**src/rtl/store_buffer_if.sv**
```systemverilog
`default_nettype none
// ============================================================================
// store_buffer_if : store request, memory write port and load-hazard bundle
// Revision 1.0
// ============================================================================
interface store_buffer_if;
   logic        st_valid;
   logic        st_ready;
   logic [31:0] st_addr;
   logic [31:0] st_data;
   logic [2:0]  st_func3;
   logic        mem_valid;
   logic        mem_ready;
   logic [31:0] mem_addr;
   logic [31:0] mem_wdata;
   logic [3:0]  mem_wstrb;
   logic [31:0] ld_addr;
   logic        ld_conflict;
   logic        misalign_err;
   logic        drained;

   // Pipeline / memory side
   modport master (
      output st_valid, st_addr, st_data, st_func3, mem_ready, ld_addr,
      input  st_ready, mem_valid, mem_addr, mem_wdata, mem_wstrb,
             ld_conflict, misalign_err, drained
   );

   // Store buffer side
   modport slave (
      input  st_valid, st_addr, st_data, st_func3, mem_ready, ld_addr,
      output st_ready, mem_valid, mem_addr, mem_wdata, mem_wstrb,
             ld_conflict, misalign_err, drained
   );
endinterface
`default_nettype wire

```
**src/rtl/store_buffer.sv**
```systemverilog
`default_nettype none
// ============================================================================
// store_buffer : formats stores into byte lanes/strobes and queues them in a
//                FIFO drained to data memory; flags misaligned stores and RAW hazards
// Revision 1.0
// ============================================================================
module store_buffer #(
   parameter int DEPTH = 2
) (
   input  wire logic       clk,
   input  wire logic       rst,
   store_buffer_if.slave   bus
);
   localparam int PTR_W = (DEPTH > 1) ? $clog2(DEPTH) : 1;
   localparam int CNT_W = PTR_W + 1;

   logic [29:0]      ent_addr_q  [DEPTH];
   logic [29:0]      ent_addr_d  [DEPTH];
   logic [31:0]      ent_wdata_q [DEPTH];
   logic [31:0]      ent_wdata_d [DEPTH];
   logic [3:0]       ent_wstrb_q [DEPTH];
   logic [3:0]       ent_wstrb_d [DEPTH];
   logic [PTR_W-1:0] wr_ptr_q, wr_ptr_d;
   logic [PTR_W-1:0] rd_ptr_q, rd_ptr_d;
   logic [CNT_W-1:0] count_q, count_d;
   logic             misalign_err_q, misalign_err_d;
   logic             drained_q, drained_d;

   logic [1:0]       off;
   logic [31:0]      fmt_wdata;
   logic [3:0]       fmt_wstrb;
   logic             illegal;
   logic             st_fire, enq, deq, not_empty;
   logic             conflict;
   logic             unused_ld_bits;

   assign unused_ld_bits = ^bus.ld_addr[1:0];

   always_comb begin
      off       = bus.st_addr[1:0];
      fmt_wdata = '0;
      fmt_wstrb = '0;
      illegal   = 1'b0;
      case (bus.st_func3)
         3'b000: begin
            fmt_wdata = {24'b0, bus.st_data[7:0]} << {off, 3'b000};
            fmt_wstrb = 4'b0001 << off;
         end
         3'b001: begin
            illegal   = off[0];
            fmt_wdata = {16'b0, bus.st_data[15:0]} << {off, 3'b000};
            fmt_wstrb = 4'b0011 << off;
         end
         3'b010: begin
            illegal   = (off != 2'b00);
            fmt_wdata = bus.st_data;
            fmt_wstrb = 4'b1111;
         end
         default: illegal = 1'b1;
      endcase
   end

   // st_ready decodes only the registered count, so a full buffer never
   // accepts in the cycle it dequeues
   assign bus.st_ready = (count_q < CNT_W'(DEPTH));
   assign not_empty    = (count_q != '0);
   assign st_fire      = bus.st_valid && bus.st_ready;
   assign enq          = st_fire && !illegal;
   assign deq          = not_empty && bus.mem_ready;

   always_comb begin
      ent_addr_d     = ent_addr_q;
      ent_wdata_d    = ent_wdata_q;
      ent_wstrb_d    = ent_wstrb_q;
      wr_ptr_d       = wr_ptr_q;
      rd_ptr_d       = rd_ptr_q;
      count_d        = count_q;
      misalign_err_d = st_fire && illegal;
      if (enq) begin
         ent_addr_d[wr_ptr_q]  = bus.st_addr[31:2];
         ent_wdata_d[wr_ptr_q] = fmt_wdata;
         ent_wstrb_d[wr_ptr_q] = fmt_wstrb;
         wr_ptr_d              = wr_ptr_q + PTR_W'(1);
      end
      if (deq) begin
         rd_ptr_d = rd_ptr_q + PTR_W'(1);
      end
      case ({enq, deq})
         2'b10:   count_d = count_q + CNT_W'(1);
         2'b01:   count_d = count_q - CNT_W'(1);
         default: count_d = count_q;
      endcase
      drained_d = (count_d == '0);
   end

   // Entry i is live when its distance from the head is below count
   always_comb begin
      conflict = 1'b0;
      for (int i = 0; i < DEPTH; i++) begin
         if ((CNT_W'(PTR_W'(i) - rd_ptr_q) < count_q) &&
             (ent_addr_q[i] == bus.ld_addr[31:2])) begin
            conflict = 1'b1;
         end
      end
   end

   always_ff @(posedge clk) begin
      if (rst) begin
         for (int i = 0; i < DEPTH; i++) begin
            ent_addr_q[i]  <= '0;
            ent_wdata_q[i] <= '0;
            ent_wstrb_q[i] <= '0;
         end
         wr_ptr_q       <= '0;
         rd_ptr_q       <= '0;
         count_q        <= '0;
         misalign_err_q <= 1'b0;
         drained_q      <= 1'b1;
      end else begin
         ent_addr_q     <= ent_addr_d;
         ent_wdata_q    <= ent_wdata_d;
         ent_wstrb_q    <= ent_wstrb_d;
         wr_ptr_q       <= wr_ptr_d;
         rd_ptr_q       <= rd_ptr_d;
         count_q        <= count_d;
         misalign_err_q <= misalign_err_d;
         drained_q      <= drained_d;
      end
   end

   assign bus.mem_valid    = not_empty;
   assign bus.mem_addr     = not_empty ? {ent_addr_q[rd_ptr_q], 2'b00} : 32'h0;
   assign bus.mem_wdata    = not_empty ? ent_wdata_q[rd_ptr_q] : 32'h0;
   assign bus.mem_wstrb    = not_empty ? ent_wstrb_q[rd_ptr_q] : 4'h0;
   assign bus.ld_conflict  = conflict;
   assign bus.misalign_err = misalign_err_q;
   assign bus.drained      = drained_q;
endmodule
`default_nettype wire
```
**src/flat_wrapper.sv**
```systemverilog
// flat-port wrapper written by rule: the top's interface ports become plain ports
module store_buffer_flat 
#(
   parameter int DEPTH = 2
)
  (clk, rst, bus_st_valid, bus_st_addr, bus_st_data, bus_st_func3, bus_mem_ready, bus_ld_addr, bus_st_ready, bus_mem_valid, bus_mem_addr, bus_mem_wdata, bus_mem_wstrb, bus_ld_conflict, bus_misalign_err, bus_drained);
  store_buffer_if bus_i ();
  input  wire logic clk;
  input  wire logic rst;
  input wire logic [$bits(bus_i.st_valid)-1:0] bus_st_valid;
  input wire logic [$bits(bus_i.st_addr)-1:0] bus_st_addr;
  input wire logic [$bits(bus_i.st_data)-1:0] bus_st_data;
  input wire logic [$bits(bus_i.st_func3)-1:0] bus_st_func3;
  input wire logic [$bits(bus_i.mem_ready)-1:0] bus_mem_ready;
  input wire logic [$bits(bus_i.ld_addr)-1:0] bus_ld_addr;
  output wire logic [$bits(bus_i.st_ready)-1:0] bus_st_ready;
  output wire logic [$bits(bus_i.mem_valid)-1:0] bus_mem_valid;
  output wire logic [$bits(bus_i.mem_addr)-1:0] bus_mem_addr;
  output wire logic [$bits(bus_i.mem_wdata)-1:0] bus_mem_wdata;
  output wire logic [$bits(bus_i.mem_wstrb)-1:0] bus_mem_wstrb;
  output wire logic [$bits(bus_i.ld_conflict)-1:0] bus_ld_conflict;
  output wire logic [$bits(bus_i.misalign_err)-1:0] bus_misalign_err;
  output wire logic [$bits(bus_i.drained)-1:0] bus_drained;
  assign bus_i.st_valid = bus_st_valid;
  assign bus_i.st_addr = bus_st_addr;
  assign bus_i.st_data = bus_st_data;
  assign bus_i.st_func3 = bus_st_func3;
  assign bus_i.mem_ready = bus_mem_ready;
  assign bus_i.ld_addr = bus_ld_addr;
  assign bus_st_ready = bus_i.st_ready;
  assign bus_mem_valid = bus_i.mem_valid;
  assign bus_mem_addr = bus_i.mem_addr;
  assign bus_mem_wdata = bus_i.mem_wdata;
  assign bus_mem_wstrb = bus_i.mem_wstrb;
  assign bus_ld_conflict = bus_i.ld_conflict;
  assign bus_misalign_err = bus_i.misalign_err;
  assign bus_drained = bus_i.drained;
  store_buffer #(.DEPTH(DEPTH)) u_core (.clk(clk), .rst(rst), .bus(bus_i));
endmodule
```
**config.mk**
```make
export PLATFORM = asap7
export DESIGN_NAME = store_buffer_flat
export DESIGN_NICKNAME = d
export VERILOG_FILES = /design/src/rtl/store_buffer_if.sv /design/src/rtl/store_buffer.sv /design/src/flat_wrapper.sv
export SDC_FILE = /design/constraint.sdc
export NUM_CORES = 1
export LEC_CHECK = 0
export BUFFER_PORTS_ARGS = -buffer_cell BUFx4_ASAP7_75t_R
export CELL_PAD_IN_SITES_DETAIL_PLACEMENT = 1
export CELL_PAD_IN_SITES_GLOBAL_PLACEMENT = 1
export CORE_AREA = 1 1 16.1 16.3
export CORNER = BC
export CTS_CLUSTER_SIZE = 25
export DETAILED_ROUTE_END_ITERATION = 12
export DIE_AREA = 0 0 17.1 17.3
export PLACE_DENSITY = 0.83
export SLEW_MARGIN = 20
export SYNTH_ARGS = -nofsm -noshare
export SYNTH_HDL_FRONTEND = slang
export SYNTH_SLANG_ARGS = --single-unit
```
**constraint.sdc**
```tcl
# times in ps, capacitances in fF
create_clock -name clk -period 325 [get_ports clk]
set_input_delay 32.5 -clock clk [delete_from_list [all_inputs] [get_ports clk]]
set_output_delay 32.5 -clock clk [all_outputs]
set_load 5 [all_outputs]
```
==> impl_metrics.json, run 1 <==
{
  "route.detailed.drc": 0,
  "fp.dieW_um": 17.10,
  "worst_pin_slew_ps": 97.26,
  "synthesis.area_um2": 105.6,
  "fin_nets": 1089,
  "clock-sinks": 138,
  "p_leak_nw": 91.14,
  "final_common_cell": "BUFx4",
  "synth_warnings": 1,
  "p_comb_frac": 0.195,
  "drive_gt1_frac": 0.4905,
  "rows": 56,
  "crit_required_ps": 293,
  "final_cell_area_um2": 134.0,
  "grt_pass1_wl_um": 4240,
  "ctsResizeCount": 0,
  "area_growth_syn_to_layout_pct": 26.92,
  "clk-insertion-delay-late_ps": 62,
  "via_per_inst": 7.580,
  "reg2reg_depth": 5,
  "htreeDepth": 4,
  "pwr-share-seq": 0.386,
  "cts_buffers": 17,
  "route.layer.m2.wl_um": 1058,
  "fin_cells": 1111,
  "n_antenna_cell": 0,
  "seq_area_frac_synth": 0.3812,
  "post-route-period-util": 0.9032,
  "r2r_setup_slack_ps": 95,
  "wl_m3_um": 1393,
  "portBuffers": 171,
  "rsz0062_at_grt": "false",
  "hold_buffers": 68,
  "cp_data_arrival_time_ps": 261,
  "cts_buffer_depth": 2,
  "critical_path_class": "register to output port",
  "place_area_um2": 122.3,
  "drv_slew": 0,
  "m4_length_um": 267,
  "final_antenna_net_count": 0,
  "wl_per_cell_um": 2.507,
  "grtUsageTotal": 0.1122,
  "post_cts.repair.setup_buffers": 0,
  "worst-path-max-fanout": 73,
  "dp_hpwl_um": 1870,
  "p_clk_frac": 0.419,
  "io_pins": 176,
  "grt_pass1_vias": 7922,
  "cp-end-kind": "output port",
  "start_util": 0.4634,
  "die_h_um": 17.30,
  "p_sw_frac": 0.2753,
  "finalCriticalPeriod_ps": 293.5,
  "setup_viol": 0,
  "design.core.area_um2": 227.8,
  "intPower_mw": 1.307,
  "clkSlewWorstSetupHoldPaths_ps": 13,
  "outcome": "completed",
  "max_slew_margin": 0.6961,
  "first_pass_iters": 3,
  "syn-mean-instance-area_um2": 0.1352,
  "finalHoldViolCount": 0,
  "gp_congestion": 0.5955,
  "cap_viol_max_count": 0,
  "fmax_ghz": 3.407,
  "total_power_mw": 1.803,
  "cts_tree": "built",
  "grt_start_max_net_pins": 74,
  "synthCells": 781,
  "hp-class": "input pin to register",
  "ys_ff_latch": 138,
  "hold-path-cell-count": 3,
  "totalWireLength_um": 2785,
  "power_density_nw_per_um2": 13460,
  "synth_cell_types": 28,
  "dieArea_um2": 295.8,
  "cts_root_buf": "BUFx4",
  "fin_setup_tns_ps": 0,
  "route.vias.total": 8421,
  "vdd_drop_max_mv": 4.239,
  "drtIter0Drc": 195,
  "power.switching_uw": 496.5,
  "cp-start-kind": "register",
  "grt_overflow_total": 0,
  "fin_worst_skew_ps": 4.561,
  "dp.cells": 1010,
  "final_cell_mix": "172 x BUFx4, 137 x DFFHQNx1, 127 x NAND2x1, 124 x OA211x2, 75 x INVx1"
}
==> synth_stat cells <==
master,n,share of area
DFFHQNx1,138,0.38
NAND2x1,127,0.11
OA211x2,124,0.14
INVx1,75,0.031
AO22x1,65,0.081
XOR2x2,56,0.085
BUFx2,53,0.037
AO32x1,34,0.038
AO21x1,18,0.015
NOR2x1,13,0.011
OA21x2,13,0.013
AND3x1,12,0.0099
AND4x1,12,0.012
AND5x1,7,0.0077
AND2x2,6,0.0050
BUFx6f,6,0.0083
BUFx4f,5,0.0055
BUFx3,3,0.0025
XNOR2x2,3,0.0046
AOI21x1,2,0.0022
OR3x1,2,0.0017
AOI211x1,1,0.0017
AOI22x1,1,0.0014
NAND2x2,1,0.0014
OA22x2,1,0.0014
OAI21x1,1,0.0011
OR2x2,1,0.00083
TIELOx1,1,0.00041
==> sequential cells by signal, summed over array words and instances, names as in the netlist <==
signal,count
u_core.bus.drained,1
u_core.ent_wstrb_q,8
u_core.rd_ptr_q,1
u_core.bus.misalign_err,1
u_core.ent_wdata_q,64
u_core.count_q,2
u_core.wr_ptr_q,1
u_core.ent_addr_q,60
==> final cells by class <==
| type | instances | area, um^2 |
|---|---|---|
| tie cells | 2 | 0.08748 |
| multi-input cells | 500 | 56.41 |
| repair buffers | 252 | 24.06 |
| well taps | 112 | 3.266 |
| inverters | 75 | 3.281 |
| clock inverters | 10 | 1.735 |
| clock buffers | 22 | 4.870 |
| flip-flops and latches | 138 | 40.27 |
| fillers | 1582 | 93.82 |
==> stage by stage <==
stage | setup WS [ps] | hold slack, ps | utilization
floorplan | 110.4 | 28.84 | -
global placement | 83.96 | 42.64 | 0.5371
detailed placement | 81.58 | 42.98 | 0.5371
CTS | 35.58 | 0.1888 | 0.5878
global route | 25.01 | 0.3916 | 0.5881
finish | 31.47 | 3.012 | 0.5881
==> worst max-delay path, cell delays in order (launching register included) <==
cell and delay, ps:
DFFHQNx3 74, BUFx24 39, NAND2x1 20, OA211x2 21
BUFx4 21
==> per-layer routing <==
metal | global-route usage | vias to the layer above | part of all wire
M2 | 0.2517 | 4633 | 0.38
M1 | - | 3198 | -
M5 | 0.02441 | 0 | 0.024
M4 | 0.03750 | 73 | 0.096
M3 | 0.2311 | 517 | 0.50
M7 | 0 | - | 0
M6 | 0 | 0 | 0
==> path summary, 6_finish.rpt <==
path                                                       endpoint                                from
worst min register to register   u_core.ent_wdata_q[0]$_SDFFE_PP0P_  u_core.ent_wdata_q[0]$_SDFFE_PP0P_
worst max-delay path                              bus_mem_wdata[20]        u_core.rd_ptr_q$_SDFFE_PP0P_
worst max register to register  u_core.ent_wdata_q[52]$_SDFFE_PP0P_        u_core.count_q[1]$_SDFF_PP0_
worst min-delay path              u_core.ent_addr_q[4]$_SDFFE_PP0P_                      bus_st_addr[6]
==> cells by family after synthesis <==
logic type,share of synthesized area
AOI/OAI and AO/OA,0.2906
and+or+nand+nor,0.1541
other,0.0004144
xor gates and xnor gates,0.08964
buffers and inverters,0.08398
DFF,0.3812
==> power groups by stage <==
| stage | registers, mW | logic [mW] | clock network, mW |
|---|---|---|---|
| floorplan | 0.710 | 0.237 | 0 |
| global placement | 0.716 | 0.328 | 0 |
| global route | 0.697 | 0.364 | 0.783 |
| finish | 0.696 | 0.351 | 0.756 |
| CTS | 0.696 | 0.350 | 0.762 |
| detailed placement | 0.716 | 0.330 | 0 |
No activity file was read; power rests on OpenSTA's default activity.
==> inputs of run 2 (changes only) <==
==> constraint.sdc (replaced) <==
# times in ps, capacitances in fF
create_clock -name clk -period 325 [get_ports clk]
set_input_delay 16.25 -clock clk [delete_from_list [all_inputs] [get_ports clk]]
set_output_delay 16.25 -clock clk [all_outputs]
set_load 5 [all_outputs]
==> run 2 against run 1 <==
Effect of this change:
- critical path depth stayed put
- routed wire length is 13% higher
- via count is 8.4% higher
- clock power is 1% higher
- non-clock buffer count is 109 higher
- global-route usage is 1.4 points higher
- clock skew is 0.88 ps lower
- largest power group unchanged
- cell area is 5.9% higher
- cell count is 9.8% higher
- clock-buffer cell count stayed put
==> impl_metrics.json, run 2 (same netlist as run 1, synthesis figures left out) <==
{
  "outcome": "completed",
  "post_cts.repair.setup_buffers": 0,
  "top_register": "u_core.ent_wdata_q",
  "clk-insertion-delay-late_ps": 62,
  "worst-path-max-fanout": 47,
  "max_slew_margin": 0.6313,
  "critical_path_class": "register to output port",
  "top_regs": "u_core.ent_wdata_q: 64 flops, u_core.ent_addr_q: 60 flops, u_core.ent_wstrb_q: 8 flops",
  "place_ws_ps": 101.3,
  "via_per_inst": 7.485,
  "cts_root_buf": "BUFx4",
  "route.layer.m2.wl_um": 1085,
  "wl_per_cell_um": 2.575,
  "final_common_cell": "BUFx2",
  "p_comb_frac": 0.202,
  "power.switching_uw": 510.6,
  "pwr-share-seq": 0.381,
  "portBuffers": 171,
  "grt_pass1_wl_um": 4769,
  "fin_worst_skew_ps": 3.683,
  "design.core.area_um2": 227.8,
  "area_growth_syn_to_layout_pct": 34.36,
  "post-route-period-util": 0.9054,
  "worst_slack_ps": 30.75,
  "cap_viol_max_count": 0,
  "final_cell_area_um2": 141.8,
  "hp-class": "input pin to register",
  "cp-end-kind": "output port",
  "die_h_um": 17.30,
  "drtIter0Drc": 243,
  "p_clk_frac": 0.417,
  "wl_m3_um": 1645,
  "rsz0062_at_grt": "false",
  "cts_buffer_depth": 2,
  "worst_pin_slew_ps": 118.0,
  "grt_start_max_net_pins": 61,
  "drv_slew": 0,
  "grt_overflow_total": 0,
  "largest_reg_flops": 64,
  "dp_hpwl_um": 1914,
  "finalHoldViolCount": 0,
  "fin_setup_tns_ps": 0,
  "crit_required_ps": 309,
  "htreeDepth": 4,
  "route.vias.total": 9132,
  "cts_buffers": 17,
  "clkSlewWorstSetupHoldPaths_ps": 16,
  "worstPathCellList": "BUFx6f > NAND2x1 > OA211x2 > BUFx4",
  "critPathTopFamily": "flip-flops",
  "grt_pass1_vias": 8784,
  "rows": 56,
  "setup_viol": 0,
  "cp-start-kind": "register",
  "total_power_mw": 1.833,
  "n_antenna_cell": 0,
  "route.detailed.drc": 0,
  "gp_congestion": 0.6008,
  "intPower_mw": 1.323,
  "power_density_nw_per_um2": 12930,
  "fp.dieW_um": 17.10,
  "start_util": 0.4634,
  "fmax_ghz": 3.399,
  "dieArea_um2": 295.8,
  "totalWireLength_um": 3142,
  "finalCriticalPeriod_ps": 294.2,
  "clock-sinks": 138,
  "timing.critical_path.buf_inv": 2,
  "ctsResizeCount": 0,
  "final_antenna_net_count": 0,
  "cp_data_arrival_time_ps": 278,
  "final_cell_mix": "178 x BUFx2, 172 x BUFx4, 137 x DFFHQNx1, 127 x NAND2x1, 124 x OA211x2",
  "vdd_drop_max_mv": 4.529,
  "io_pins": 176,
  "m4_length_um": 328,
  "cp_slowest_stage_delay_ps": 81,
  "fin_nets": 1198,
  "cts_tree": "built",
  "p_sw_frac": 0.2785,
  "grtUsageTotal": 0.1266,
  "top_layer": "M5",
  "crit_path_top_delay_cell": "DFFHQNx3",
  "p_leak_nw": 96.14,
  "drive_gt1_frac": 0.5406,
  "first_pass_iters": 4,
  "place_area_um2": 122.0
}
## run 2: layout make-up
class	count	area, um^2
Tie cell	2	0.08748
Multi-Input combinational cell	500	56.41
Fill cell	1659	85.96
Clock inverter	10	1.895
Sequential cell	138	40.27
Inverter	75	3.281
Clock buffer	22	4.913
Timing Repair Buffer	361	31.71
Tap cell	112	3.266
## run 2: per-layer routing
layer  vias up  GRT usage
M5           0    0.02645
M3         622     0.2794
M2        5001     0.2610
M7           -          0
M4          93    0.04389
M1        3416          -
M6           0          0
## run 2: worst min-delay path, stage by stage
cell and delay, ps:
BUFx2 11, BUFx4 17, AO21x1 17, AO22x1 15
## run 2: path summary, 6_finish.rpt
path / start / to / slack [ps] / cells after the start
setup / recovery: u_core.rd_ptr_q$_SDFFE_PP0P_ / bus_mem_wdata[29] / 31 / 4
hold / removal: bus_st_data[20] / u_core.ent_wdata_q[20]$_SDFFE_PP0P_ / 2 / 4
setup reg to reg: u_core.count_q[1]$_SDFF_PP0_ / u_core.ent_wdata_q[62]$_SDFFE_PP0P_ / 101 / 5
hold reg to reg: u_core.ent_wdata_q[6]$_SDFFE_PP0P_ / u_core.ent_wdata_q[6]$_SDFFE_PP0P_ / 44 / 2
## run 2: what timing repair did
action / CTS / global route
hold buffers: 168 / 10
endpoints found under the setup margin: 0 / 0
endpoints found under the hold margin: 130 / 10
## run 2: power by group through the flow
stage	Sequential [mW]	Combinational (mW)	Clock, mW
floorplan	0.710	0.237	0
global placement	0.718	0.324	0
detailed placement	0.718	0.326	0
CTS	0.698	0.363	0.763
global route	0.699	0.383	0.786
finish	0.698	0.371	0.765
## run 2: per-stage QoR
stage                     std cells  hold WS [ps]    util
after floorplan                 782         12.59       -
after global placement         1010         33.27  0.5358
after detailed placement       1010         33.40  0.5358
after CTS                      1210        0.1738  0.6194
after global routing           1220       -0.1628  0.6226
final                          1220         2.478  0.6226
==> inputs of run 3 (changes only) <==
--- a/config.mk
+++ b/config.mk
@@ -10,10 +10,10 @@
 export CELL_PAD_IN_SITES_GLOBAL_PLACEMENT = 1
 export CORE_AREA = 1 1 16.1 16.3
 export CORNER = BC
-export CTS_CLUSTER_SIZE = 25
 export DETAILED_ROUTE_END_ITERATION = 12
 export DIE_AREA = 0 0 17.1 17.3
 export PLACE_DENSITY = 0.83
+export SETUP_SLACK_MARGIN = 40.0
 export SLEW_MARGIN = 20
 export SYNTH_ARGS = -nofsm -noshare
 export SYNTH_HDL_FRONTEND = slang
==> run 3 against run 2 <==
Effect of this change:
- die area stayed put
- worst hold slack worse by 0.97 ps
- cell area is 0.10% higher
- core utilization is 0.064 points higher
- clock-buffer cell count stayed put
- non-clock buffer count is 1 higher
- register-to-register slack worse by 8 ps
- sequential power hardly changed
- setup slack better by 15 ps
- critical path depth stayed put
- clock skew is 1.9 ps higher
- global-route usage stayed put
- critical endpoint is now bus_mem_wdata[19]
- largest power group unchanged
- highest routed layer unchanged
==> impl_metrics.json, run 3 (same netlist as run 1, synthesis figures left out) <==
{
  "outcome": "completed",
  "worstPathCellList": "BUFx6f > NAND2x1 > OA211x2 > BUFx4",
  "fin_worst_skew_ps": 5.566,
  "clkSlewWorstSetupHoldPaths_ps": 14,
  "total_power_mw": 1.836,
  "crit_path_top_delay_cell": "DFFHQNx3",
  "fin_setup_tns_ps": 0,
  "route.vias.total": 9150,
  "cts_buffers": 17,
  "worst-path-max-fanout": 47,
  "fin_util": 0.6233,
  "r2r_setup_slack_ps": 92,
  "vdd_drop_max_mv": 4.525,
  "power_density_nw_per_um2": 12930,
  "grt_pass1_vias": 8784,
  "rows": 56,
  "final_antenna_net_count": 0,
  "dp.cells": 1010,
  "cp_slowest_stage_delay_ps": 72,
  "drive_gt1_frac": 0.5410,
  "dieArea_um2": 295.8,
  "final_cell_mix": "178 x BUFx2, 172 x BUFx4, 137 x DFFHQNx1, 127 x NAND2x1, 124 x OA211x2",
  "p_leak_nw": 96.41,
  "grt_pass1_wl_um": 4769,
  "grt_overflow_total": 0,
  "finalCriticalPeriod_ps": 279.7,
  "fillers": 1662,
  "reg2reg_depth": 5,
  "critical_path_class": "register to output port",
  "r2r_end": "u_core.ent_wdata_q[49]$_SDFFE_PP0P_",
  "critPathTopFamily": "flip-flops",
  "fin_cells": 1221,
  "via_per_inst": 7.494,
  "max_slew_margin": 0.6356,
  "timing.critical_path.buf_inv": 2,
  "post-route-period-util": 0.8605,
  "hp-class": "input pin to register",
  "worst_pin_slew_ps": 116.6,
  "start_util": 0.4634,
  "top_regs": "u_core.ent_wdata_q: 64 flops, u_core.ent_addr_q: 60 flops, u_core.ent_wstrb_q: 8 flops",
  "rsz0062_at_grt": "false",
  "clock-sinks": 138,
  "design.core.area_um2": 227.8,
  "cts_buffer_depth": 2,
  "cp-start-kind": "register",
  "top_register": "u_core.ent_wdata_q",
  "drtIter0Drc": 262,
  "die_h_um": 17.30,
  "cap_viol_max_count": 0,
  "min_to": "u_core.ent_wdata_q[5]$_SDFFE_PP0P_",
  "largest_reg_flops": 64,
  "route.detailed.drc": 0,
  "gp_congestion": 0.6008,
  "r2r-start": "u_core.count_q[1]$_SDFF_PP0_",
  "cts_root_buf": "BUFx4",
  "fp.dieW_um": 17.10,
  "multi_input_area_um2": 56.41,
  "cp-end-kind": "output port",
  "dp_hpwl_um": 1914,
  "final_cell_area_um2": 142.0,
  "cts_tree": "built",
  "area_growth_syn_to_layout_pct": 34.50,
  "crit_required_ps": 309,
  "wl_per_cell_um": 2.590,
  "io_pins": 176,
  "first_pass_iters": 3,
  "finalHoldViolCount": 0,
  "min_from": "bus_st_data[5]",
  "grtUsageTotal": 0.1266,
  "place_area_um2": 122.0,
  "totalWireLength_um": 3162,
  "grt_start_max_net_pins": 61,
  "hold-path-cell-count": 4,
  "n_antenna_cell": 0,
  "clk-insertion-delay-late_ps": 64,
  "final_common_cell": "BUFx2",
  "cp_data_arrival_time_ps": 263,
  "drv_slew": 0,
  "setup_viol": 0,
  "final-seq-area_um2": 40.27,
  "htreeDepth": 4,
  "portBuffers": 171,
  "fin_nets": 1199,
  "ctsResizeCount": 0,
  "fmax_ghz": 3.576
}
-- run 3: changes by cell type in the layout (fill, tap and decap cells not counted), sizes merged --
| cell | change |
|---|---|
| BUF | +1 |
-- run 3: how the worst max path moves through the flow --
stage,start,end,cells past startpoint
finish,u_core.rd_ptr_q$_SDFFE_PP0P_,bus_mem_wdata[19],4
global placement,bus_st_addr[0],u_core.ent_addr_q[36]$_SDFFE_PP0P_,7
global route,u_core.ent_addr_q[55]$_SDFFE_PP0P_,bus_ld_conflict,6
detailed placement,u_core.count_q[1]$_SDFF_PP0_,u_core.ent_addr_q[30]$_SDFFE_PP0P_,6
CTS,u_core.rd_ptr_q$_SDFFE_PP0P_,bus_ld_conflict,5
floorplan,u_core.count_q[1]$_SDFF_PP0_,u_core.ent_wdata_q[40]$_SDFFE_PP0P_,6
-- run 3: where the power goes --
part	internal [mW]	switching, mW	total (mW)	leakage [nW]
Clock	0.454	0.312	0.766	5.61
Combinational	0.199	0.175	0.375	68.1
Sequential	0.671	0.0247	0.696	22.7
-- run 3: worst min-delay path, cell delays in order --
cell    delay, ps
BUFx2          11
BUFx4          19
BUFx2          15
AO32x1         16
-- run 3: stage by stage --
step                      worst slack [ps]  hold slack (ps)
final                                45.33            1.512
after detailed placement             101.3            33.40
after CTS                            43.38           0.1738
after floorplan                      110.4            12.59
after global routing                 42.87          -0.1628
after global placement               103.1            33.27
-- run 3: final cells by class --
type | instances | share of cell area
clock inverters | 10 | 0.01335
flip-flops and latches | 138 | 0.2836
clock buffers | 22 | 0.03461
repair buffers | 362 | 0.2244
tie cells | 2 | 0.0006161
multi-input cells | 500 | 0.3973
inverters | 75 | 0.02311
well taps | 112 | 0.02300
-- run 3: routing by layer --
layer,vias up,wire [um],global-route usage
M2,4989,1087,0.2610
M4,91,341,0.04389
M5,0,86,0.02645
M3,652,1647,0.2794
M6,0,0,0
M7,-,0,0
M1,3418,-,-
-- run 3: timing repair --
| action | 4_1_cts | 5_1_grt |
|---|---|---|
| endpoints found under the setup margin | 0 | 33 |
| hold buffers | 168 | 10 |
| hold endpoints to repair | 130 | 10 |
| setup buffers | 0 | 1 |
